**config.mk**
```make
export PLATFORM = ihp-sg13g2
export DESIGN_NAME = wb_commit_unit_flat
export DESIGN_NICKNAME = d
export VERILOG_FILES = /design/src/rtl/wb_commit_if.sv /design/src/rtl/wb_commit_unit.sv /design/src/flat_wrapper.sv
export SDC_FILE = /design/constraint.sdc
export NUM_CORES = 1
export LEC_CHECK = 0
export BUFFER_PORTS_ARGS = -buffer_cell sg13g2_buf_4
export CAP_MARGIN = 20
export CORE_UTILIZATION = 46
export DETAILED_ROUTE_END_ITERATION = 16
export PLACE_DENSITY = 0.83
export SYNTH_ARGS = -nofsm -noshare
export SYNTH_HDL_FRONTEND = slang
export SYNTH_SLANG_ARGS = --single-unit
```
**constraint.sdc**
```tcl
create_clock -name clk -period 1.65 [get_ports clk]
set_input_delay 0.2475 -clock clk [delete_from_list [all_inputs] [get_ports clk]]
set_output_delay 0.2475 -clock clk [all_outputs]
set_load 0.005 [all_outputs]
```
**src/rtl/wb_commit_if.sv**
```systemverilog
// MEM-latch to writeback bus: instruction fields in, register-file write port and forwarding bus out.
// slave is the commit stage, master is whatever drives the MEM latch and samples rf/fwd.
interface wb_commit_if #(
  parameter int DBITS     = 32,
  parameter int REGNOBITS = 4
);
  logic                 in_valid;
  logic [DBITS-1:0]     in_pc;
  logic [DBITS-1:0]     in_memaddr;
  logic [DBITS-1:0]     in_regval;
  logic [DBITS-1:0]     in_regval2;
  logic                 in_wr_mem;
  logic                 in_wr_reg;
  logic [REGNOBITS-1:0] in_wregno;
  logic                 in_halt;

  logic                 rf_we;
  logic [REGNOBITS-1:0] rf_wregno;
  logic [DBITS-1:0]     rf_wdata;
  logic                 fwd_valid;
  logic [REGNOBITS-1:0] fwd_regno;
  logic [DBITS-1:0]     fwd_data;

  modport slave (
    input  in_valid, in_pc, in_memaddr, in_regval, in_regval2,
           in_wr_mem, in_wr_reg, in_wregno, in_halt,
    output rf_we, rf_wregno, rf_wdata, fwd_valid, fwd_regno, fwd_data
  );

  modport master (
    output in_valid, in_pc, in_memaddr, in_regval, in_regval2,
           in_wr_mem, in_wr_reg, in_wregno, in_halt,
    input  rf_we, rf_wregno, rf_wdata, fwd_valid, fwd_regno, fwd_data
  );
endinterface

```
**src/rtl/wb_commit_unit.sv**
```systemverilog
// Writeback/commit stage: register-file write and forwarding, memory-mapped HEX/LEDR
// output registers, saturating retire counter and a sticky RUN/HALTED state machine.
module wb_commit_unit #(
  parameter int                     DBITS      = 32,
  parameter int                     REGNOBITS  = 4,
  parameter int                     HEX_DIGITS = 6,
  parameter logic [4*HEX_DIGITS-1:0] HEX_RESET = 24'hFEDEAD,
  parameter int                     LEDR_BITS  = 10,
  parameter logic [DBITS-1:0]       ADDR_HEX   = 32'hFFFFF000,
  parameter logic [DBITS-1:0]       ADDR_LEDR  = 32'hFFFFF020,
  parameter int                     CNT_BITS   = 32
) (
  input  logic                      clk,
  input  logic                      reset_n,
  wb_commit_if.slave                wb,
  output logic [4*HEX_DIGITS-1:0]   hex_out,
  output logic [LEDR_BITS-1:0]      ledr_out,
  output logic [CNT_BITS-1:0]       retire_cnt,
  output logic                      halted,
  output logic [DBITS-1:0]          halt_pc
);

  localparam logic [DBITS-1:0] ADDR_LEDR_SET = ADDR_LEDR + DBITS'(4);
  localparam logic [DBITS-1:0] ADDR_LEDR_CLR = ADDR_LEDR + DBITS'(8);

  typedef enum logic {RUN, HALTED} state_t;

  state_t                state_q, state_d;
  logic                  commit;
  logic                  rf_we_c;
  logic [LEDR_BITS-1:0]  store_ledr;
  logic [DBITS-1:0]      last_wb_value [2**REGNOBITS];
  logic                  unused_sink;

  function automatic logic [CNT_BITS-1:0] sat_inc(input logic [CNT_BITS-1:0] c);
    return (c == '1) ? c : c + CNT_BITS'(1);
  endfunction

  // Reset is folded into commit so nothing writes while reset_n is held low.
  always_comb begin
    commit  = 1'b0;
    state_d = state_q;
    if (reset_n && wb.in_valid && state_q == RUN) begin
      commit = 1'b1;
      if (wb.in_halt) state_d = HALTED;
    end
  end

  assign rf_we_c      = commit & wb.in_wr_reg & (wb.in_wregno != '0);
  assign wb.rf_we     = rf_we_c;
  assign wb.rf_wregno = wb.in_wregno;
  assign wb.rf_wdata  = wb.in_regval;
  assign wb.fwd_valid = rf_we_c;
  assign wb.fwd_regno = wb.in_wregno;
  assign wb.fwd_data  = wb.in_regval;

  assign store_ledr = wb.in_regval2[LEDR_BITS-1:0];
  assign halted     = (state_q == HALTED);

  // Architectural state: everything updates only on a committing instruction.
  always_ff @(posedge clk or negedge reset_n) begin
    if (!reset_n) begin
      state_q    <= RUN;
      hex_out    <= HEX_RESET;
      ledr_out   <= '0;
      retire_cnt <= '0;
      halt_pc    <= '0;
    end else begin
      state_q <= state_d;
      if (commit) begin
        retire_cnt <= sat_inc(retire_cnt);
        if (wb.in_halt) halt_pc <= wb.in_pc;
        if (wb.in_wr_mem) begin
          if (wb.in_memaddr == ADDR_HEX)
            hex_out <= wb.in_regval2[4*HEX_DIGITS-1:0];
          else if (wb.in_memaddr == ADDR_LEDR)
            ledr_out <= store_ledr;
          else if (wb.in_memaddr == ADDR_LEDR_SET)
            ledr_out <= ledr_out | store_ledr;
          else if (wb.in_memaddr == ADDR_LEDR_CLR)
            ledr_out <= ledr_out & ~store_ledr;
        end
      end
    end
  end

  // Debug shadow of the register file, visible to simulation only.
  always_ff @(posedge clk) begin
    if (rf_we_c) last_wb_value[wb.in_wregno] <= wb.in_regval;
  end

  assign unused_sink = ^{wb.in_regval2, last_wb_value[wb.in_wregno]};

endmodule
```
**src/flat_wrapper.sv**
```systemverilog
// flat-port wrapper written by rule: the top's interface ports become plain ports
module wb_commit_unit_flat 
#(
  parameter int                     DBITS      = 32,
  parameter int                     REGNOBITS  = 4,
  parameter int                     HEX_DIGITS = 6,
  parameter logic [4*HEX_DIGITS-1:0] HEX_RESET = 24'hFEDEAD,
  parameter int                     LEDR_BITS  = 10,
  parameter logic [DBITS-1:0]       ADDR_HEX   = 32'hFFFFF000,
  parameter logic [DBITS-1:0]       ADDR_LEDR  = 32'hFFFFF020,
  parameter int                     CNT_BITS   = 32
)
  (clk, reset_n, hex_out, ledr_out, retire_cnt, halted, halt_pc, wb_in_valid, wb_in_pc, wb_in_memaddr, wb_in_regval, wb_in_regval2, wb_in_wr_mem, wb_in_wr_reg, wb_in_wregno, wb_in_halt, wb_rf_we, wb_rf_wregno, wb_rf_wdata, wb_fwd_valid, wb_fwd_regno, wb_fwd_data);
  wb_commit_if #(.DBITS(DBITS), .REGNOBITS(REGNOBITS)) wb_i ();
  input  logic clk;
  input  logic reset_n;
  output logic [4*HEX_DIGITS-1:0] hex_out;
  output logic [LEDR_BITS-1:0] ledr_out;
  output logic [CNT_BITS-1:0] retire_cnt;
  output logic halted;
  output logic [DBITS-1:0] halt_pc;
  input wire logic [$bits(wb_i.in_valid)-1:0] wb_in_valid;
  input wire logic [$bits(wb_i.in_pc)-1:0] wb_in_pc;
  input wire logic [$bits(wb_i.in_memaddr)-1:0] wb_in_memaddr;
  input wire logic [$bits(wb_i.in_regval)-1:0] wb_in_regval;
  input wire logic [$bits(wb_i.in_regval2)-1:0] wb_in_regval2;
  input wire logic [$bits(wb_i.in_wr_mem)-1:0] wb_in_wr_mem;
  input wire logic [$bits(wb_i.in_wr_reg)-1:0] wb_in_wr_reg;
  input wire logic [$bits(wb_i.in_wregno)-1:0] wb_in_wregno;
  input wire logic [$bits(wb_i.in_halt)-1:0] wb_in_halt;
  output wire logic [$bits(wb_i.rf_we)-1:0] wb_rf_we;
  output wire logic [$bits(wb_i.rf_wregno)-1:0] wb_rf_wregno;
  output wire logic [$bits(wb_i.rf_wdata)-1:0] wb_rf_wdata;
  output wire logic [$bits(wb_i.fwd_valid)-1:0] wb_fwd_valid;
  output wire logic [$bits(wb_i.fwd_regno)-1:0] wb_fwd_regno;
  output wire logic [$bits(wb_i.fwd_data)-1:0] wb_fwd_data;
  assign wb_i.in_valid = wb_in_valid;
  assign wb_i.in_pc = wb_in_pc;
  assign wb_i.in_memaddr = wb_in_memaddr;
  assign wb_i.in_regval = wb_in_regval;
  assign wb_i.in_regval2 = wb_in_regval2;
  assign wb_i.in_wr_mem = wb_in_wr_mem;
  assign wb_i.in_wr_reg = wb_in_wr_reg;
  assign wb_i.in_wregno = wb_in_wregno;
  assign wb_i.in_halt = wb_in_halt;
  assign wb_rf_we = wb_i.rf_we;
  assign wb_rf_wregno = wb_i.rf_wregno;
  assign wb_rf_wdata = wb_i.rf_wdata;
  assign wb_fwd_valid = wb_i.fwd_valid;
  assign wb_fwd_regno = wb_i.fwd_regno;
  assign wb_fwd_data = wb_i.fwd_data;
  wb_commit_unit #(.DBITS(DBITS), .REGNOBITS(REGNOBITS), .HEX_DIGITS(HEX_DIGITS), .HEX_RESET(HEX_RESET), .LEDR_BITS(LEDR_BITS), .ADDR_HEX(ADDR_HEX), .ADDR_LEDR(ADDR_LEDR), .CNT_BITS(CNT_BITS)) u_core (.clk(clk), .reset_n(reset_n), .wb(wb_i), .hex_out(hex_out), .ledr_out(ledr_out), .retire_cnt(retire_cnt), .halted(halted), .halt_pc(halt_pc));
endmodule
```
Word-level counts from Yosys, hierarchy flattened
Cells that the tools add are included.
{ "classes": {"n_addsub": 1, "reduce_logical": 9, "n_bitwise": 8, "n_eq_ne": 5, "n_mux": 4} }
{ "ops": {"columns": ["cell", "count"], "rows": [
  ["$eq 32x32->1 const B", 5],
  ["$add 32x1->32 const B", 1],
  ["$mux 10", 3],
  ["$and 10x10->10", 1],
  ["$not 10->10", 1],
  ["$or 10x10->10", 1],
  ["$reduce_and 2->1", 3],
  ["$reduce_and 4->1", 1],
  ["$reduce_bool 4->1", 1],
  ["$not 1->1", 3],
  ["$reduce_and 3->1", 1],
  ["$reduce_bool 3->1", 1],
  ["$and 1x1->1", 2],
  ["$logic_and 1x1->1", 2],
  ["$mux 1", 1]
]} }
{ "totals": {"wordCells": 32, "inputBits": 138, "output_inout_bits": 173, "ff_bits": 99} }

Depth between registers and ports, before layout
Gate-level depths: netlist of run 1.
{ "depth": {"word_depth": 5, "ltp_mapped": 8, "ltp_nobuf": 5} }

Worst setup path before layout of run 1
No wires, ideal clock.
{ "synth_timing": {"path_type": "input to register", "start": "input reset_n", "end": "register u_core.retire_cnt[21]", "t_arrival_ns": 1.167, "setup_slack_ns": 0.359, "path_buffers": 2, "t_required_ns": 1.527, "path_stages": 7, "setup_ns": 0.123, "path_cell_list": "nand3b_1 -> buf_4 -> or4_1 -> buf_4 -> nor4_2 -> nand4_1 -> xnor2_1"} }
{ "synth_via": {"elab_chain_cells": 4} }
{ "synth_lines": {"columns": ["element", "line_no", "text"], "rows": [
  ["start: declaration", "flat_wrapper.sv:16", "input logic reset_n;"],
  ["$logic_and 1x1->1 (2 in series)", "wb_commit_unit.sv:43", "if (reset_n && wb.in_valid && state_q == RUN) begin"],
  ["$mux 1", "wb_commit_unit.sv:43", null],
  ["$reduce_and 2->1 (no source line)", null, null],
  ["end signal: assignment", "wb_commit_unit.sv:71", "retire_cnt <= sat_inc(retire_cnt);"],
  ["end: declaration", "wb_commit_unit.sv:18", "output logic [CNT_BITS-1:0] retire_cnt,"]
]} }
No other way between the ends.
A chain may end at the register's enable or synchronous reset.

Worst setup path in the final report of run 1
{ "layout_timing": {"start": "register u_core.state_q, in the netlist u_core.halted", "end": "output wb_fwd_valid"} }
{ "layout_via": {"elab_chain_cells": 5} }
{ "layout_lines": {"columns": ["element", "line_no", "text"], "rows": [
  ["start: declaration", "wb_commit_unit.sv:28", "state_t state_q, state_d;"],
  ["start signal: assignment", "wb_commit_unit.sv:69", "state_q <= state_d;"],
  ["$not 1->1", "wb_commit_unit.sv:43", null],
  ["$logic_and 1x1->1", "wb_commit_unit.sv:43", null],
  ["$mux 1", "wb_commit_unit.sv:43", null],
  ["$and 1x1->1 (2 in series)", "wb_commit_unit.sv:49", "assign rf_we_c = commit & wb.in_wr_reg & (wb.in_wregno != '0);"],
  ["end: declaration", "flat_wrapper.sv:34", "output wire logic [$bits(wb_i.fwd_valid)-1:0] wb_fwd_valid;"]
]} }
No other way between the ends.

==> results of run 1 <==
area by class of cell:
cell class / count / area (µm²)
flip-flops and latches: 99 / 4850
repair buffers: 252 / 3340
clock inverters: 13 / 70.8
multi-input cells: 257 / 2910
clock buffers: 17 / 392
inverters: 38 / 207
fillers: 829 / 6330
routing by layer:
| layer | routed length [µm] | vias up | share of wire [%] |
|---|---|---|---|
| Metal4 | 248 | 2 | 1.2 |
| Metal5 | 1 | - | 0.0050 |
| Metal2 | 11200 | 1824 | 56 |
| Metal1 | - | 2018 | - |
| Metal3 | 8670 | 49 | 43 |
registers in the layout (all words and copies together) (netlist names):
register           count
u_core.ledr_out       10
u_core.halted          1
u_core.retire_cnt     32
u_core.halt_pc        32
u_core.hex_out        24
synth_stat cells (17+ instances only):
master,count,share of area (%)
buf_1,86,7.2
dfrbpq_1,99,56
inv_1,38,2.4
mux2_1,42,8.8
nand2_1,38,3.2
nand4_1,17,2.1
nor2_1,24,2.0
nor3_1,21,2.2
o21ai_1,18,1.9
xnor2_1,17,2.8
through the flow:
step | std cells | hold slack (ns)
after detailed placement | 646 | 0.276
final | 676 | 0.0716
after global placement | 646 | 0.272
after global routing | 676 | 0.0414
after floorplan | 486 | 0.263
after CTS | 676 | 0.0550
layout by cell type, fill, tap and decap left out, types with 4 or more instances in the layout:
master,n
nand4_1,17
buf_8,16
buf_1,42
nand3_1,14
o21ai_1,18
xnor2_1,17
nor4_1,10
and4_1,4
nor3_1,21
nor2_1,24
inv_1,51
a21oi_1,14
buf_4,209
nand2_1,38
mux2_1,42
a21o_1,14
dfrbpq_1,99
power breakdown:
group          switching, W  total (W)  internal, W
logic              0.000320    0.00106     0.000741
clock network      0.000616    0.00137     0.000755
registers          0.000187    0.00397      0.00378
critical path, stage by stage, from the launching register on:
cell	delay, ns
dfrbpq_1	0.21
nand3b_1	0.20
buf_1	0.17
nor3_1	0.20
buf_4	0.15
worst max-delay path by stage:
| stage | endpoint | slack [ns] |
|---|---|---|
| after floorplan | u_core.retire_cnt[21] | 0.36 |
| after global placement | u_core.hex_out[18] | 0.11 |
| after detailed placement | u_core.ledr_out[5] | 0.08 |
| after CTS | wb_fwd_valid | 0.11 |
| after global routing | wb_fwd_valid | 0.03 |
| final | wb_fwd_valid | 0.14 |
cell families (layout without fill, tap and decap cells):
family	Yosys count	after routing	share of synthesized area, %
XOR/XNOR	20	20	3.35
buffers and inverters	130	320	10.4
AND/OR/NAND/NOR	147	147	15.8
AO/OA/AOI/OAI	48	48	5.66
multiplexers	42	42	8.80
flip-flops	99	99	56.0
==> summary.md, run 1 <==
| Metric | Value |
|---|---|
| Die width | `172 µm` |
| Register bit total from synthesis | `99` |
| Clock skew | `0.00367 ns` |
| GR Layer Usage Metal4 | `0.138%` |
| Share of cells above drive strength 1 | `34.3%` |
| CTS tree | `done` |
| Tot Pwr | `0.00640 W` |
| Vias in the first global route | `4125` |
| Initial Utilization | `47.8%` |
| Vias | `3893` |
| Worst Path Required | `1.40 ns` |
| First-pass GRT wire length | `29900 µm` |
| Min Tclk post-route | `1.51 ns` |
| Slew headroom | `85.6%` |
| Setup TNS Final | `0 ns` |
| Hpwl dp | `16900 µm` |
| Critical path class | `reg -> out` |
| Slew @ Worst Pin | `0.360 ns` |
| R2R setup slack | `0.18 ns` |
| CP Launch Type | `flip-flop` |
| IO buf count | `206` |
| DRC | `0` |
| Period utilisation layout | `91.7%` |
| Final Instance Area | `0.0118 mm²` |
| CTS root buf | `buf_4` |
| Final Net Count | `803` |
| Hold/Removal Path Class | `in -> reg` |
| Placed Area | `0.0113 mm²` |
| Main synth FF type | `dfrbpq_1` |
| Gr usage total | `8.93%` |
| Syn nets | `624` |
| Unique masters post-synth | `30` |
| VDD IR max | `7.66 mV` |
| Status | `finished with violations` |
| DRT Wirelength | `20100 µm` |
| Reg2Reg Depth | `5` |
| Crit end category | `output pin` |
| Worst hold path startpoint | `wb_in_regval2[18]` |
| Final Hold Fails | `0` |
| Final Worst Setup Slack | `0.137 ns` |
| Final ANT Viol Nets | `0` |
| Worst-Skew Late Latency | `0.33 ns` |
| Post_cts resized | `0` |
| Share of the yosys chip area belonging to registers | `56.0%` |
| Initial antenna violation count | `0` |
| Pre-CTS WS | `0.0845 ns` |
| Util after Layout | `65.0%` |
| Die height | `172 µm` |
| Hold-fix buffers, CTS | `0` |
| Postcts setup bufs | `0` |
| Worst-path clk slew | `0.04 ns` |
| Metal3 usage | `13.4%` |
| Grt peak-use layer | `Metal2` |
| Number of I/O pins | `311` |
| Max-fanout violation count | `1` |
| Drt pass-1 iters | `4` |
| DR vias/cell | `5.76` |
| Total CTS buffers | `17` |
| Final Max Slew Viols | `0` |
| Core region area | `0.0181 mm²` |
| Failing checks | `max-fanout violations` |
| Reg-to-reg endpoint | `u_core.retire_cnt[21]` |
| Ys Warns | `1` |
| Post-Syn Area | `0.00866 mm²` |
| Maxcap violations | `0` |
| Static leakage | `499 nW` |
| WHS Path Cells | `2` |
| Metal2 Resource Use GR | `23.2%` |
| Max clock buf depth | `2` |
| GPL Wtd Cong | `0.511` |
| Maximum fanout along the worst path | `5` |
| Tapcell Cnt | `0` |
| # H-tree levels | `4` |
| Syn_area_per_cell | `17.8 µm²` |
| CP Launch Point | `u_core.halted` |
| Row Count | `35` |
| Routed len/inst | `29.7 µm` |
| Worst R2R Start | `u_core.halted` |
| Largest net degree at the start of global routing | `17` |
| WHS Endpoint | `u_core.hex_out[18]` |
| Layout area overhead | `35.9%` |
| Mapped Cells | `486` |
| P per Cell Area | `544 mW/mm²` |
| Final setup violating endpoints | `0` |
| RSZ-0062 raised after global routing | `false` |
| Clk sinks | `99` |
| N_diodes | `0` |
| Gr ovfl total | `0` |
| DIE AREA | `0.0297 mm²` |
| Max Clk Rate | `0.661 GHz` |
| Drt initial violations | `169` |
| Critical Path AT | `1.27 ns` |
No activity file was read; power rests on OpenSTA's default activity.
==> run 2: changes to the inputs <==
Settings changed: CELL_PAD_IN_SITES_DETAIL_PLACEMENT from default to 1, CELL_PAD_IN_SITES_GLOBAL_PLACEMENT from default to 1, CORE_UTILIZATION 46 to 34, PLACE_DENSITY 0.83 to default, PLACE_DENSITY_LB_ADDON from default to 0.1.
==> run 2 against run 1 <==
The run still ends with max-fanout violations unresolved. Sequential share of layout area shrank 1.4 points. Final cell count grew 0.30%. Sequential power about the same. Largest power group unchanged. Highest routed layer is now Metal4.
==> summary.md, run 2 (synthesis results as in run 1) <==
| Metric | Value |
|---|---|
| Die height | `195 µm` |
| R2R setup slack | `0.26 ns` |
| Clock skew | `0.00435 ns` |
| Hpwl dp | `18500 µm` |
| Final Instance Area | `0.0122 mm²` |
| Placed insts | `647` |
| Failing checks | `max-fanout violations` |
| VDD IR max | `8.72 mV` |
| Period utilisation layout | `84.2%` |
| RSZ-0062 raised after global routing | `false` |
| CP Launch Type | `flip-flop` |
| Total CTS buffers | `17` |
| Slew headroom | `88.4%` |
| Vias | `3842` |
| Sw Pwr | `0.00124 W` |
| Critical path cell sequence | `nand3_1, nor4_1, nand4_1, buf_1, nand3_1, xnor2_1` |
| Flop pwr share | `54.9%` |
| N_diodes | `0` |
| Crit-path leading delay family | `simple AND/OR/NAND/NOR gates` |
| Util after Layout | `49.5%` |
| Number of I/O pins | `311` |
| CTS root buf | `buf_8` |
| First-pass GRT wire length | `33500 µm` |
| Final Hold Fails | `0` |
| Critical Path AT | `1.56 ns` |
| Worst Path Required | `1.82 ns` |
| Metal3 usage | `12.2%` |
| Setup TNS Final | `0 ns` |
| Peak per-stage delay on the critical path | `0.26 ns` |
| DRC | `0` |
| Internal | `0.00601 W` |
| Clk sinks | `99` |
| Hold-fix buffers, CTS | `0` |
| Final Max Slew Viols | `0` |
| Maxcap violations | `0` |
| Commonest non-fill, non-tap cell in the layout | `buf_4` |
| Min Tclk post-route | `1.39 ns` |
| Share of cells above drive strength 1 | `34.8%` |
| GPL Wtd Cong | `0.546` |
| Row Count | `41` |
| GR Layer Usage Metal4 | `0.0811%` |
| Sw frac | `17.1%` |
| Worst-Skew Late Latency | `0.30 ns` |
| # H-tree levels | `4` |
| Placed Area | `0.0114 mm²` |
| Most frequent cells in the layout | `buf_4, dfrbpq_1, inv_1, mux2_1, buf_1` |
| Critical path class | `reg -> reg` |
| Power share of the clock group | `30.5%` |
| Initial antenna violation count | `0` |
| DR vias/cell | `5.67` |
| Status | `finished with violations` |
| Initial Utilization | `35.2%` |
| Slew @ Worst Pin | `0.290 ns` |
| Drt pass-1 iters | `4` |
| Metal2 Resource Use GR | `19.9%` |
| WP buf/inv | `1` |
| Die width | `195 µm` |
| Vias in the first global route | `4359` |
| Gr ovfl total | `0` |
| Crit end category | `flip-flop` |
| Core region area | `0.0246 mm²` |
| IO buf count | `206` |
| Maximum fanout along the worst path | `6` |
| Final Net Count | `805` |
| Tapcell Cnt | `0` |
| Static leakage | `820 nW` |
| DRT Wirelength | `21700 µm` |
| Worst-path clk slew | `0.03 ns` |
| Routed len/inst | `32.0 µm` |
| Max Clk Rate | `0.720 GHz` |
| Layout area overhead | `40.8%` |
| Biggest regs | `u_core.halt_pc: 32 flops, u_core.retire_cnt: 32 flops, u_core.hex_out: 24 flops` |
| Comb pwr share | `14.6%` |
| Drt initial violations | `166` |
| Grt peak-use layer | `Metal2` |
| Gr usage total | `7.83%` |
| DIE AREA | `0.0379 mm²` |
| CTS tree | `done` |
| CP dominant cell by count | `nand3_1` |
| Largest net degree at the start of global routing | `17` |
| Final std cells w/o fill | `678` |
| Final ANT Viol Nets | `0` |
| Slowest cell on crit path | `nand4_1` |
| Max clock buf depth | `2` |
| Final setup violating endpoints | `0` |
| Max-fanout violation count | `1` |
| P per Cell Area | `594 mW/mm²` |
| Hold/Removal Path Class | `in -> reg` |
-- run 2: final timing paths --
| path | start | end | cells past startpoint |
|---|---|---|---|
| setup / recovery | u_core.retire_cnt[0] | u_core.retire_cnt[9] | 6 |
| hold / removal | wb_in_regval2[23] | u_core.hex_out[23] | 2 |
| setup reg to reg | u_core.retire_cnt[0] | u_core.retire_cnt[9] | 6 |
| hold reg to reg | u_core.hex_out[11] | u_core.hex_out[11] | 2 |
| max in group asynchronous | reset_n | u_core.ledr_out[2] | 5 |
| min in group asynchronous | reset_n | u_core.retire_cnt[10] | 2 |
-- run 2: area by class of cell --
class / count / area [µm²]
inverter: 38 / 207
timing repair buffer: 254 / 3410
clock buffer: 17 / 749
multi-input combinational: 257 / 2910
clock inverter: 13 / 70.8
fill: 1588 / 12400
sequential: 99 / 4850
-- run 2: routing by layer --
metal   vias up  wire length (µm)
Metal1     2022                 -
Metal2     1796             12300
Metal3       24              9280
Metal4        0                44
Metal5        -                 0
-- run 2: worst register-to-register path: cells and delay by family, from the launching register on --
kind / cells / stage delay (ns)
buf+inv: 1 / 0.18
xor+xnor: 1 / 0.09
simple gates: 4 / 0.76
flops: 1 / 0.23
-- run 2: metrics by stage --
stage	power [W]	worst slack (ns)	hold slack (ns)
after global routing	0.00752	0.0837	0.0784
after CTS	0.00735	0.144	0.0735
after global placement	0.00508	0.0983	0.272
after floorplan	0.00427	0.359	0.263
final	0.00725	0.260	0.104
after detailed placement	0.00511	0.0626	0.278
-- run 2: power by group through the flow --
stage	logic, W	clock network [W]	registers [W]
finish	0.00106	0.00221	0.00398
global route	0.00115	0.00234	0.00402
CTS	0.00110	0.00226	0.00399
detailed placement	0.00109	0	0.00402
global placement	0.00108	0	0.00400
floorplan	0.000302	0	0.00397
-- run 2: what timing repair did --
action / CTS / global route
setup endpoints to repair: 0 / 1
setup buffers: 0 / 1
resized for setup: 0 / 0
